[src/rtl/uart_pkg.sv]
// Shared UART definitions: FSM state encoding and default frame constants.
// The receiver uses it today; the transmitter will use it later.
package uart_pkg;

    localparam int unsigned UART_DATA_BITS  = 32'd8;
    localparam int unsigned UART_OVERSAMPLE = 32'd16;

    typedef enum logic [2:0] {
        ST_IDLE    = 3'd0,
        ST_START   = 3'd1,
        ST_DATA    = 3'd2,
        ST_STOP    = 3'd3,
        ST_RECOVER = 3'd4
    } uart_state_e;

endpackage

[src/rtl/uart_receiver_sync.sv]
// Two-flop synchronizer for the asynchronous serial line.
// Both flops reset to 1 (line idle) so reset release never looks like a start bit.
module rx_synchronizer (
    input  logic clk,
    input  logic reset,
    input  logic async_i,
    output logic sync_o
);

    logic meta_q;
    logic sync_q;

    // Two-stage metastability filter, preset to the idle level.
    always_ff @(posedge clk or posedge reset) begin
        if (reset) begin
            meta_q <= 1'b1;
            sync_q <= 1'b1;
        end else begin
            meta_q <= async_i;
            sync_q <= meta_q;
        end
    end

    assign sync_o = sync_q;

endmodule

[src/rtl/uart_receiver.sv]
// Oversampling UART receiver: start-bit validation at mid bit, LSB-first data,
// single stop bit. Framing errors park the FSM in RECOVER until the line is high.
module uart_receiver
    import uart_pkg::*;
#(
    parameter int unsigned DATA_BITS  = UART_DATA_BITS,
    parameter int unsigned OVERSAMPLE = UART_OVERSAMPLE
) (
    input  logic                 clk,
    input  logic                 reset,
    input  logic                 tick,
    input  logic                 rx,
    output logic [DATA_BITS-1:0] rx_data,
    output logic                 rx_valid,
    output logic                 frame_error,
    output logic                 busy
);

    localparam int unsigned CW = $clog2(OVERSAMPLE);
    localparam int unsigned BW = (DATA_BITS > 32'd1) ? $clog2(DATA_BITS) : 32'd1;

    // Count value seen just before the tick that reaches mid start bit.
    localparam logic [CW-1:0] CNT_HALF = CW'(OVERSAMPLE / 32'd2 - 32'd1);
    localparam logic [CW-1:0] CNT_LAST = CW'(OVERSAMPLE - 32'd1);
    localparam logic [CW-1:0] CNT_ONE  = CW'(32'd1);
    localparam logic [BW-1:0] IDX_LAST = BW'(DATA_BITS - 32'd1);
    localparam logic [BW-1:0] IDX_ONE  = BW'(32'd1);

    logic                 rx_s;
    uart_state_e          state_q, state_d;
    logic [CW-1:0]        cnt_q, cnt_d, cnt_nxt_s;
    logic [BW-1:0]        idx_q, idx_d, idx_nxt_s;
    logic [DATA_BITS-1:0] shift_q, shift_d;
    logic [DATA_BITS-1:0] data_q, data_d;
    logic                 valid_q, valid_d;
    logic                 ferr_q, ferr_d;
    logic                 busy_q, busy_d;

    rx_synchronizer u_sync (
        .clk     (clk),
        .reset   (reset),
        .async_i (rx),
        .sync_o  (rx_s)
    );

    // Next-state, counter, shift register and output-pulse decode.
    always_comb begin
        state_d   = state_q;
        cnt_nxt_s = cnt_q;
        idx_nxt_s = idx_q;
        shift_d   = shift_q;
        data_d    = data_q;
        valid_d   = 1'b0;
        ferr_d    = 1'b0;

        case (state_q)
            ST_IDLE: begin
                if (!rx_s) begin
                    state_d = ST_START;
                end else begin
                    state_d = ST_IDLE;
                end
            end
            ST_START: begin
                if (tick) begin
                    if (cnt_q == CNT_HALF) begin
                        if (rx_s) begin
                            state_d = ST_IDLE;      // glitch, not a real start bit
                        end else begin
                            state_d = ST_DATA;
                        end
                    end else begin
                        cnt_nxt_s = cnt_q + CNT_ONE;
                    end
                end else begin
                    cnt_nxt_s = cnt_q;
                end
            end
            ST_DATA: begin
                if (tick) begin
                    if (cnt_q == CNT_LAST) begin
                        cnt_nxt_s = '0;
                        shift_d   = shift_q >> 1;
                        shift_d[DATA_BITS-1] = rx_s;
                        if (idx_q == IDX_LAST) begin
                            state_d = ST_STOP;
                        end else begin
                            idx_nxt_s = idx_q + IDX_ONE;
                        end
                    end else begin
                        cnt_nxt_s = cnt_q + CNT_ONE;
                    end
                end else begin
                    cnt_nxt_s = cnt_q;
                end
            end
            ST_STOP: begin
                if (tick) begin
                    if (cnt_q == CNT_LAST) begin
                        data_d = shift_q;
                        if (rx_s) begin
                            valid_d = 1'b1;
                            state_d = ST_IDLE;
                        end else begin
                            ferr_d  = 1'b1;
                            state_d = ST_RECOVER;
                        end
                    end else begin
                        cnt_nxt_s = cnt_q + CNT_ONE;
                    end
                end else begin
                    cnt_nxt_s = cnt_q;
                end
            end
            ST_RECOVER: begin
                if (rx_s) begin
                    state_d = ST_IDLE;
                end else begin
                    state_d = ST_RECOVER;
                end
            end
            default: begin
                state_d = ST_IDLE;
            end
        endcase

        // Counters restart on every state entry.
        if (state_d != state_q) begin
            cnt_d = '0;
            idx_d = '0;
        end else begin
            cnt_d = cnt_nxt_s;
            idx_d = idx_nxt_s;
        end

        busy_d = (state_d != ST_IDLE);
    end

    // State and registered outputs, cleared asynchronously by reset.
    always_ff @(posedge clk or posedge reset) begin
        if (reset) begin
            state_q <= ST_IDLE;
            cnt_q   <= '0;
            idx_q   <= '0;
            shift_q <= '0;
            data_q  <= '0;
            valid_q <= 1'b0;
            ferr_q  <= 1'b0;
            busy_q  <= 1'b0;
        end else begin
            state_q <= state_d;
            cnt_q   <= cnt_d;
            idx_q   <= idx_d;
            shift_q <= shift_d;
            data_q  <= data_d;
            valid_q <= valid_d;
            ferr_q  <= ferr_d;
            busy_q  <= busy_d;
        end
    end

    assign rx_data     = data_q;
    assign rx_valid    = valid_q;
    assign frame_error = ferr_q;
    assign busy        = busy_q;

endmodule

[config.mk]
export PLATFORM = ihp-sg13g2
export DESIGN_NAME = uart_receiver
export DESIGN_NICKNAME = d
export VERILOG_FILES = /design/src/rtl/uart_pkg.sv /design/src/rtl/uart_receiver_sync.sv /design/src/rtl/uart_receiver.sv
export SDC_FILE = /design/constraint.sdc
export NUM_CORES = 1
export LEC_CHECK = 0
export ABC_CLOCK_PERIOD_IN_PS = 1100
export BUFFER_PORTS_ARGS = -buffer_cell sg13g2_buf_4
export CORE_MARGIN = 25
export CORE_UTILIZATION = 50
export CTS_BUF_LIST = sg13g2_buf_4 sg13g2_buf_8
export CTS_CLUSTER_DIAMETER = 40
export DETAILED_ROUTE_END_ITERATION = 10
export PLACE_DENSITY = 0.86
export SLEW_MARGIN = 15
export SYNTH_ARGS = -nofsm -noshare
export SYNTH_HDL_FRONTEND = slang
export SYNTH_SLANG_ARGS = --single-unit
[constraint.sdc]
create_clock -name clk -period 1.1 [get_ports clk]
set_input_delay 0.11 -clock clk [delete_from_list [all_inputs] [get_ports clk]]
set_output_delay 0.11 -clock clk [all_outputs]
set_load 0.03 [all_outputs]
---- Word level (Yosys, flattened, before mapping) ----
Cells that the tools add are included.
Widths: inputs -> output; s select.
operators by class
  $add $sub $neg .......................... 2
  equality and inequality tests ........... 14
  muxes and demuxes ....................... 32
  reductions and logical operators ........ 10
operators with widths
  cell                 number
  $mux 3               13
  $mux 4               7
  $ne 3x3->1 const B   5
  $pmux 3 s5           1
  $pmux 4 s3           1
  $mux 1               9
  $eq 3x2->1 const B   2
  $eq 3x3->1 const B   2
  $reduce_and 3->1     2
  $reduce_and 6->1     1
  $reduce_bool 2->1    3
  $add 4x1->4 const B  1
  $eq 4x3->1 const B   1
  $eq 4x4->1 const B   1
  $reduce_and 4->1     1
  $reduce_bool 4->1    1
  $add 3x1->3 const B  1
  $eq 3x1->1 const B   1
  $logic_not 3->1      1
  $ne 3x3->1           1
  $reduce_bool 3->1    1
  $mux 2               1
  $ne 2x1->1 const B   1
storage, ports and cells
  bits in registers ....................... 31
  input bits .............................. 4
  output and inout bits ................... 11
  word-level logic and storage cells ...... 68

---- Logic depth before layout (Yosys ltp) ----
Gate-level depths: netlist of the first run.
  word-level depth ........................ 8
  mapped depth ............................ 7
  depth with buffers taken out ............ 5

---- Modules after synthesis ----
A second synthesis of the first run with hierarchy kept.
second synthesis, totals
  cells, all modules ...................... 141
  area total of the unflattened synthesis .. 2736.1 um^2
modules (own cells, without submodules)
  module           times used  cells each  area an instance (um^2)  seq. area each (um^2)
  uart_receiver    1           136         2616.4                   1420.7
  rx_synchronizer  1           5           119.8                    98.0

---- Worst setup path before layout of the first run ----
Ideal clock, no wire load.
  kind .................................... register to register
  from .................................... register cnt_q[0]
  to ...................................... register shift_q[7]
  library setup time ...................... 122 ps
  arrival time ............................ 973 ps
  required time ........................... 978 ps
  setup slack ............................. 5 ps
  stages on the path, launching flop included .. 5
  path buffers ............................ 1
  period minus slack after synthesis ...... 1095 ps
  cell sequence ........................... dfrbpq_1 > nand3_1 > nor4_2 > buf_8 > mux2_1
between the ends
  longest elaborated chain between the ends .. 2
ends and longest elaborated chain
  element                     RTL line              text
  start: declaration          uart_receiver.sv:31   logic [CW-1:0] cnt_q, cnt_d, cnt_nxt_s;
  start signal: assignment    uart_receiver.sv:152  cnt_q <= cnt_d;
  $eq 4x4->1                  uart_receiver.sv:81   if (cnt_q == CNT_LAST) begin
  $reduce_and 3->1 (no line)  -
  end signal: assignment      uart_receiver.sv:154  shift_q <= shift_d;
  end: declaration            uart_receiver.sv:33   logic [DATA_BITS-1:0] shift_q, shift_d;
No other way between the ends.
A chain may end at the register's enable or synchronous reset.

---- Final worst setup path of the first run ----
  from .................................... register state_q[2]
  to ...................................... register idx_q[1]
between the ends
  longest elaborated chain between the ends .. 7
  elaborated cells between the ends (all ways) .. 20
  those cells by class .................... eq/ne: 6; mux: 9; reduce/logical: 5
ends and longest elaborated chain
  element                                                           RTL line              text
  start: declaration                                                uart_receiver.sv:30   uart_state_e state_q, state_d;
  start signal: assignment                                          uart_receiver.sv:151  state_q <= state_d;
  $mux 3                                                            uart_receiver.sv:85   if (idx_q == IDX_LAST) begin
  $mux 3                                                            uart_receiver.sv:81
  $mux 3                                                            uart_receiver.sv:80   if (tick) begin
  $pmux 3 s5                                                        uart_receiver.sv:56   case (state_q)
  $ne 3x3->1                                                        uart_receiver.sv:128  if (state_d != state_q) begin
  $ne 2x1->1 (no line) / $reduce_bool 2->1 (equally long branches)  -
  $reduce_and 4->1 (no line)                                        -
  end signal: assignment                                            uart_receiver.sv:153  idx_q <= idx_d;
  end: declaration                                                  uart_receiver.sv:32   logic [BW-1:0] idx_q, idx_d, idx_nxt_s;
Parallel ways exist; a longest one is shown, timed or not.

==> impl_metrics.json, run 1 <==
{
  "gr-total-overflow": 0,
  "wl_metal4_microns": 216,
  "setup_slack_ns": -0.0101,
  "ys_seq_area_share_pct": 56.6,
  "finalSetupViolCount": 1,
  "wirelength_mm": 4.65,
  "synth_top_area_share_pct": 56.6,
  "setup-tns-final_ns": -0.0101,
  "antenna_found_initial": 0,
  "grt_pass1_wl_mm": 7.26,
  "clk_pin_slew_ns": 0.04,
  "clk_latency_ns": 0.21,
  "synth_seq_cells": 31,
  "fin_area_sq_mm": 0.00334,
  "cts_tree": "built",
  "drive_above_1_share_pct": 24.6,
  "die_h_microns": 123,
  "root_buffer": "buf_4",
  "nets": 196,
  "min_path_type": "reg -> reg",
  "antennaDiodeCount": 0,
  "crit_fanout": 5,
  "final-max-slew-violation-count": 0,
  "final.period_utilization_pct": 101,
  "crit_type": "reg -> reg",
  "powerDensity_mw_per_mm2": 882,
  "syn_nets": 141,
  "end_kind": "flip-flop",
  "synth.distinct_cells": 28,
  "wl_metal2_mm": 2.49,
  "area_growth_pct": 24.6,
  "dp_slack_ns": -0.0419,
  "metal3WireLength_mm": 1.94,
  "worst_hold_slack_ns": 0.194,
  "drt_iter0_drc": 91,
  "status": "finished with violations",
  "irDropWorstVdd_mv": 14.3,
  "clockBufferDepth": 2,
  "rsz0062_at_grt": "true",
  "startpoint_type": "flip-flop",
  "grt_pass1_vias": 1188,
  "firstDrtPassIters": 6,
  "clockPowerShare_pct": 18.5,
  "synthFlopType": "dfrbpq_1",
  "postRouteAntennaNets": 0,
  "slew-limit-headroom_pct": 91.1,
  "wire_per_inst_microns": 24.3,
  "power_leakage_nw": 124,
  "p_sw_uw": 673,
  "netlist_top_cells_count": "dfrbpq_1 (31), mux2_1 (17), nor2_1 (9), nor3_1 (9)",
  "synthTopCellsByArea": "dfrbpq_1 (57%), mux2_1 (11%), nor3_1 (3.0%)",
  "drc": 0,
  "clock_sink_count": 31,
  "internal_power_mw": 2.28,
  "grt_max_degree": 9,
  "power.total_mw": 2.95,
  "min_period_ns": 1.11,
  "vias": 1217,
  "syn_area_sq_mm": 0.00268,
  "crit_arrival_ns": 1.21,
  "netlist_instances": 137,
  "yosys.area.top_type": "dfrbpq_1",
  "via_per_inst": 6.37,
  "tap_cells": 0,
  "fillers": 218,
  "place_congestion": 0.475,
  "placementRows": 18,
  "cap_violations": 0,
  "violations": "setup timing",
  "cts_inserted_buffers": 9,
  "fp.dieW_microns": 123,
  "seqPwrFrac_pct": 60.5,
  "start_util_pct": 54.4,
  "worstMarginPinSlew_ns": 0.224,
  "num_io_pins": 15,
  "p_comb_share_pct": 21.0,
  "clock.fmax_ghz": 0.901,
  "synth.avg_cell_area_sq_um": 19.6,
  "dp_hpwl_mm": 3.23,
  "track_usage_pct": 4.23,
  "post_dp_cell_area_sq_mm": 0.00304,
  "finalClockSkew_ns": 0.00333,
  "finalHoldViolCount": 0,
  "port_buffers": 14,
  "h-tree-depth": 3,
  "core-area_sq_mm": 0.00493,
  "drv_fanout": 0,
  "cp.required_ns": 1.20,
  "die_area_sq_mm": 0.0152,
  "yosysWarnings": 1,
  "synthMostInstantiatedCell": "dfrbpq_1",
  "swShare_pct": 22.8
}
timing repair:
item                                    4_1_cts  5_1_grt
endpoints found under the setup margin       15       23
resized for setup                             3       12
pin swaps                                     2       11
setup buffers                                 4        7
hold buffers                                  0        1
endpoints found under the hold margin         0        1
cells by family after synthesis:
| kind of cell | after synthesis | share of synthesized area [%] |
|---|---|---|
| buffers and inverters | 13 | 3.92 |
| DFF | 31 | 56.6 |
| muxes | 17 | 11.5 |
| AOI/OAI and AO/OA | 17 | 6.09 |
| and+or+nand+nor | 59 | 21.9 |
path summary, 6_finish.rpt:
check	slack, ns	from	cells after the start	to
max	-0.01	state_q[2]$_DFF_PP0_	6	idx_q[1]$_DFFE_PP0P_
min	0.19	u_sync.meta_q$_DFF_PP1_	0	u_sync.sync_o$_DFF_PP1_
max reg2reg	-0.01	state_q[2]$_DFF_PP0_	6	idx_q[1]$_DFFE_PP0P_
min reg2reg	0.19	u_sync.meta_q$_DFF_PP1_	0	u_sync.sync_o$_DFF_PP1_
max in group asynchronous	0.60	reset	4	shift_q[5]$_DFFE_PP0P_
min in group asynchronous	0.28	reset	2	rx_data[3]$_DFFE_PP0P_
registers in the layout, summed over array words and instances (netlist names):
register and count:
idx_q 3, u_sync.meta_q 1, shift_q 8, state_q 3, cnt_q 4, u_sync.sync_o 1
rx_data 8, frame_error 1, rx_valid 1, busy 1
per-stage QoR:
step / std cells / util, %
floorplan: 137 / -
global placement: 169 / 61.7
detailed placement: 169 / 61.7
CTS: 183 / 65.3
global route: 191 / 67.8
finish: 191 / 67.8
power groups by stage:
stage | clock network, mW | logic [mW] | registers [mW]
6_report | 0.546 | 0.620 | 1.78
5_1_grt | 0.607 | 0.688 | 1.79
4_1_cts | 0.560 | 0.550 | 1.77
3_5_place_dp | 0 | 0.527 | 1.78
3_3_place_gp | 0 | 0.501 | 1.77
2_1_floorplan | 0 | 0.336 | 1.79
placed cells by master (no fill, tap or decap), types with 5 or more instances in the layout:
| master | synthesis | layout |
|---|---|---|
| dfrbpq_1 | 31 | 26 |
| buf_1 | 2 | 25 |
| buf_4 | 1 | 24 |
| mux2_1 | 17 | 17 |
| inv_1 | 8 | 9 |
| o21ai_1 | 8 | 8 |
| nor3_1 | 9 | 8 |
| nand2_1 | 7 | 7 |
| a21oi_1 | 7 | 7 |
| nor2_1 | 9 | 7 |
| nand3_1 | 6 | 6 |
| dfrbpq_2 | 0 | 5 |
per-layer routing:
| metal | up-vias | GRT usage [%] | part of all wire, % |
|---|---|---|---|
| Metal2 | 560 | 10.7 | 54 |
| Metal5 | - | 0 | 0 |
| Metal1 | 615 | - | - |
| Metal3 | 42 | 6.56 | 42 |
| Metal4 | 0 | 0.148 | 4.6 |
layout make-up:
class	count	area, sq um	area share [%]
clock buffer	9	131	3.91
clock inverter	1	5.44	0.163
inverter	8	43.5	1.30
multi-input combinational	93	1090	32.6
sequential	31	1530	45.7
timing repair buffer	49	546	16.3
worst max-delay path, stage by stage (launching register included):
cell	delay, ns
dfrbpq_2	0.20
nand2b_2	0.13
buf_1	0.09
nor4_2	0.21
buf_2	0.16
and4_1	0.17
nor3_1	0.04
Power figures use the tool's default switching activity.
==> inputs of run 2 (changes only) <==
TNS_END_PERCENT = 5   (was not set)
==> impl_metrics.json, run 2 (synthesis results as in run 1) <==
{
  "via_per_inst": 6.43,
  "stdcell_count": 187,
  "h-tree-depth": 3,
  "crit_type": "reg -> reg",
  "drv_fanout": 0,
  "antennaDiodeCount": 0,
  "wirelength_mm": 4.49,
  "swShare_pct": 22.5,
  "area_growth_pct": 23.3,
  "crit_buf_inv": 2,
  "nets": 192,
  "fp.dieW_microns": 123,
  "postRouteAntennaNets": 0,
  "cts_inserted_buffers": 9,
  "clock_sink_count": 31,
  "place_congestion": 0.475,
  "grt_max_degree": 9,
  "wire_per_inst_microns": 24.0,
  "holdPathEnd": "u_sync.sync_o$_DFF_PP1_",
  "dp.cells": 169,
  "placementRows": 18,
  "post-route-util_pct": 67.1,
  "power_leakage_nw": 125,
  "status": "completed",
  "holdPathStages": 0,
  "cp.required_ns": 1.20,
  "start_util_pct": 54.4,
  "r2r_end": "rx_data[7]$_DFFE_PP0P_",
  "seq_area_sq_mm": 0.00153,
  "fillers": 224,
  "grt_pass1_wl_mm": 7.26,
  "cp.depth": 5,
  "final.period_utilization_pct": 96.8,
  "root_buffer": "buf_4",
  "r2r_start": "cnt_q[0]$_DFFE_PP0P_",
  "num_io_pins": 15,
  "crit_fanout": 4,
  "drc": 0,
  "min_from": "u_sync.meta_q$_DFF_PP1_",
  "die_area_sq_mm": 0.0152,
  "dp_hpwl_mm": 3.23,
  "drt_iter0_drc": 106,
  "cpMaxStageDelayCell": "dfrbpq_2",
  "reg2reg_depth": 5,
  "crit_path_cell_trace": "nand3_1, buf_1, nor4_2, buf_2, mux2_1",
  "r2r_setup_slack_ns": 0.04,
  "end_kind": "flip-flop",
  "power.total_mw": 2.92,
  "vias": 1202,
  "crit_family": "simple AND/OR/NAND/NOR gates",
  "port_buffers": 14,
  "startpoint_type": "flip-flop",
  "finalClockSkew_ns": 0.00366,
  "irDropWorstVdd_mv": 10.0,
  "clockPowerShare_pct": 18.7,
  "finalHoldViolCount": 0,
  "p_comb_share_pct": 20.3,
  "powerDensity_mw_per_mm2": 881,
  "antenna_found_initial": 0,
  "gr-total-overflow": 0,
  "tap_cells": 0,
  "grt_pass1_vias": 1184,
  "clockBufferDepth": 2,
  "p_sw_uw": 655,
  "multi_input_area_sq_mm": 0.00109,
  "final-max-slew-violation-count": 0,
  "drive_above_1_share_pct": 25.7,
  "setup-tns-final_ns": 0,
  "clk_latency_ns": 0.21,
  "clock.fmax_ghz": 0.939,
  "seqPwrFrac_pct": 61.0,
  "finalSetupViolCount": 0,
  "max_stage_delay_ns": 0.20,
  "final_cell_mix": "dfrbpq_1 (26), buf_4 (25), buf_1 (20)",
  "rsz0062_at_grt": "true",
  "track_usage_pct": 4.24,
  "min_period_ns": 1.06,
  "slew-limit-headroom_pct": 91.1,
  "crit_arrival_ns": 1.16,
  "min_path_type": "reg -> reg",
  "internal_power_mw": 2.26,
  "layout_commonest_cell": "dfrbpq_1",
  "cap_violations": 0,
  "clk_pin_slew_ns": 0.04,
  "worstMarginPinSlew_ns": 0.224,
  "firstDrtPassIters": 4,
  "core-area_sq_mm": 0.00493,
  "cts_tree": "built",
  "die_h_microns": 123
}
run 2: cell types whose count changed in the layout (fill, tap and decap cells not counted):
| cell | previous run | this run |
|---|---|---|
| buf_8 | 4 | 3 |
| buf_4 | 24 | 25 |
| buf_1 | 25 | 20 |
| buf_2 | 4 | 5 |
run 2: repair_timing:
action | CTS | global route
hold buffers | 0 | 1
pin swaps | 2 | 8
endpoints found under the setup margin | 15 | 23
resized for setup | 4 | 11
setup buffers | 3 | 4
endpoints found under the hold margin | 0 | 1
run 2: worst reg2reg max path, delay by kind of cell, from the launching register on:
family | cells | stage delay (ns)
simple gates | 2 | 0.31
flops | 1 | 0.20
mux | 1 | 0.17
buf+inv | 2 | 0.27
run 2: worst max path at each step:
stage	startpoint	endpoint	slack [ns]
global route	cnt_q[0]$_DFFE_PP0P_	rx_data[4]$_DFFE_PP0P_	-0.05
floorplan	cnt_q[0]$_DFFE_PP0P_	shift_q[7]$_DFFE_PP0P_	0.005
CTS	cnt_q[1]$_DFFE_PP0P_	shift_q[5]$_DFFE_PP0P_	0.01
finish	cnt_q[0]$_DFFE_PP0P_	rx_data[7]$_DFFE_PP0P_	0.04
global placement	cnt_q[1]$_DFFE_PP0P_	rx_data[7]$_DFFE_PP0P_	-0.009
detailed placement	cnt_q[0]$_DFFE_PP0P_	rx_data[7]$_DFFE_PP0P_	-0.04
run 2: metal layers:
| metal | vias to the layer above | routed length (microns) | track usage (%) |
|---|---|---|---|
| Metal5 | - | 0 | 0 |
| Metal4 | 0 | 167 | 0 |
| Metal3 | 39 | 1930 | 6.56 |
| Metal2 | 552 | 2400 | 10.9 |
| Metal1 | 611 | - | - |
run 2: layout make-up:
class	instances	area share (%)
Clock inverter	1	0.165
Clock buffer	9	3.95
Inverter	8	1.32
Sequential cell	31	46.2
Timing Repair Buffer	45	15.4
Multi-Input combinational cell	93	33.0
run 2: power by group through the flow:
stage	sequential [mW]	combinational [mW]	clock (mW)
after floorplan	1.79	0.336	0
after global placement	1.77	0.501	0
after detailed placement	1.78	0.527	0
after CTS	1.77	0.545	0.560
after global routing	1.79	0.657	0.607
final	1.78	0.591	0.545
run 2: through the flow:
stage	area [sq um]	setup slack, ns	hold WS, ns
after floorplan	2680	0.00535	0.161
after global placement	3040	-0.00908	0.185
after detailed placement	3040	-0.0419	0.184
after CTS	3220	0.00958	0.00147
after global routing	3310	-0.0520	0.198
final	3310	0.0351	0.194
==> inputs of run 3 (changes only) <==
BUFFER_PORTS_ARGS = not set   (was -buffer_cell sg13g2_buf_4)
DONT_BUFFER_PORTS = 1   (was not set)
PLACE_DENSITY = 0.83   (was 0.86)
==> impl_metrics.json, run 3 (synthesis results as in run 1) <==
{
  "dp_hpwl_mm": 3.35,
  "nets": 180,
  "crit_path_cell_trace": "nand3_1, buf_2, nor4_2, buf_2, buf_2, nor2_2, nor3_2",
  "cts_tree": "built",
  "fp.dieW_microns": 123,
  "final_cell_mix": "dfrbpq_1 (27), buf_1 (19), mux2_1 (17)",
  "layout_commonest_cell": "dfrbpq_1",
  "crit_fanout": 6,
  "violations": "setup timing",
  "max_stage_delay_ns": 0.20,
  "status": "finished with violations",
  "drive_above_1_share_pct": 22.9,
  "clock_sink_count": 31,
  "final.period_utilization_pct": 103,
  "tap_cells": 0,
  "power.total_mw": 2.98,
  "irDropWorstVdd_mv": 4.40,
  "worstMarginPinSlew_ns": 0.225,
  "startpoint_type": "flip-flop",
  "slew-limit-headroom_pct": 91.0,
  "seq_area_sq_mm": 0.00153,
  "die_area_sq_mm": 0.0152,
  "core-area_sq_mm": 0.00493,
  "h-tree-depth": 3,
  "cp.required_ns": 1.19,
  "place_congestion": 0.495,
  "setup_slack_ns": -0.0276,
  "clk_latency_ns": 0.22,
  "end_kind": "flip-flop",
  "cap_violations": 0,
  "antennaDiodeCount": 0,
  "root_buffer": "buf_4",
  "grt_pass1_vias": 1127,
  "clockBufferDepth": 2,
  "grt_pass1_wl_mm": 7.47,
  "firstDrtPassIters": 4,
  "clk_pin_slew_ns": 0.04,
  "crit_arrival_ns": 1.22,
  "wl_metal4_microns": 110,
  "port_buffers": 0,
  "metal3WireLength_mm": 1.85,
  "rsz0062_at_grt": "true",
  "critPathMostFrequentCell": "buf_2",
  "via_per_inst": 6.42,
  "powerDensity_mw_per_mm2": 939,
  "multi_input_area_sq_mm": 0.00111,
  "power_leakage_nw": 132,
  "drv_fanout": 0,
  "fillers": 221,
  "cts_inserted_buffers": 9,
  "start_util_pct": 54.4,
  "cpMaxStageDelayCell": "dfrbpq_2",
  "clock.fmax_ghz": 0.887,
  "crit_family": "simple AND/OR/NAND/NOR gates",
  "crit_buf_inv": 3,
  "crit_type": "reg -> reg",
  "grt_max_degree": 9,
  "finalSetupViolCount": 6,
  "final-max-slew-violation-count": 0,
  "setup-tns-final_ns": -0.0585,
  "area_growth_pct": 18.3,
  "num_io_pins": 15,
  "vias": 1123,
  "postRouteAntennaNets": 0,
  "dp_slack_ns": -0.120,
  "track_usage_pct": 4.42,
  "drc": 0,
  "placementRows": 18,
  "finalClockSkew_ns": 0.00251,
  "min_path_type": "in -> reg",
  "worst_hold_slack_ns": 0.158,
  "drt_iter0_drc": 115,
  "min_period_ns": 1.13,
  "finalHoldViolCount": 0,
  "wl_metal2_mm": 2.63,
  "gr-total-overflow": 0,
  "die_h_microns": 123,
  "antenna_found_initial": 0,
  "wire_per_inst_microns": 26.2,
  "wirelength_mm": 4.59
}
[run 3: cell types whose count changed in the layout (fill, tap and decap cells not counted), sizes merged]
| cell | before | now |
|---|---|---|
| buf | 53 | 41 |
[run 3: path summary, 6_finish.rpt]
check	cells past startpoint	from	slack (ns)	endpoint
min in group asynchronous	1	reset	0.21	rx_data[3]$_DFFE_PP0P_
max in group asynchronous	2	reset	0.62	shift_q[1]$_DFFE_PP0P_
worst max register to register	7	cnt_q[1]$_DFFE_PP0P_	-0.03	idx_q[0]$_DFFE_PP0P_
worst min register to register	0	u_sync.meta_q$_DFF_PP1_	0.20	u_sync.sync_o$_DFF_PP1_
worst min-delay path	4	tick	0.16	cnt_q[2]$_DFFE_PP0P_
worst max-delay path	7	cnt_q[1]$_DFFE_PP0P_	-0.03	idx_q[0]$_DFFE_PP0P_
[run 3: area by class of cell]
| class | count | share of cell area (%) |
|---|---|---|
| multi-input cells | 93 | 35.0 |
| clock buffers | 9 | 4.11 |
| flip-flops and latches | 31 | 48.1 |
| repair buffers | 33 | 11.2 |
| inverters | 8 | 1.43 |
| clock inverters | 1 | 0.171 |
[run 3: stage by stage]
stage / cells / utilization, % / instance area (sq um)
4_1_cts: 170 / 61.8 / 3050
2_1_floorplan: 137 / - / 2680
5_1_grt: 175 / 64.4 / 3180
3_5_place_dp: 155 / 57.6 / 2840
3_3_place_gp: 155 / 57.6 / 2840
6_report: 175 / 64.4 / 3180
[run 3: what timing repair did]
item | in CTS | in global routing
pin swaps | 4 | 11
endpoints found under the setup margin | 24 | 17
endpoints found under the hold margin | 1 | 0
hold buffers | 1 | 0
gates resized for setup | 6 | 16
setup buffers | 4 | 5
[run 3: worst register-to-register path, stage delays in order, from the launching register on]
cell and delay, ns:
dfrbpq_2 0.20, nand3_1 0.13, buf_2 0.12, nor4_2 0.19, buf_2 0.18, buf_2 0.10
nor2_2 0.03, nor3_2 0.06
[run 3: per-layer routing]
metal	vias to the layer above	share of wire, %	track usage (%)
Metal5	-	0	0
Metal4	0	2.4	0
Metal3	23	40	6.13
Metal2	519	57	12.3
Metal1	581	-	-
[run 3: power breakdown]
part | internal (mW) | switching (mW)
sequential | 1.71 | 0.0973
combinational | 0.304 | 0.326
clock | 0.301 | 0.250
total | 2.31 | 0.673
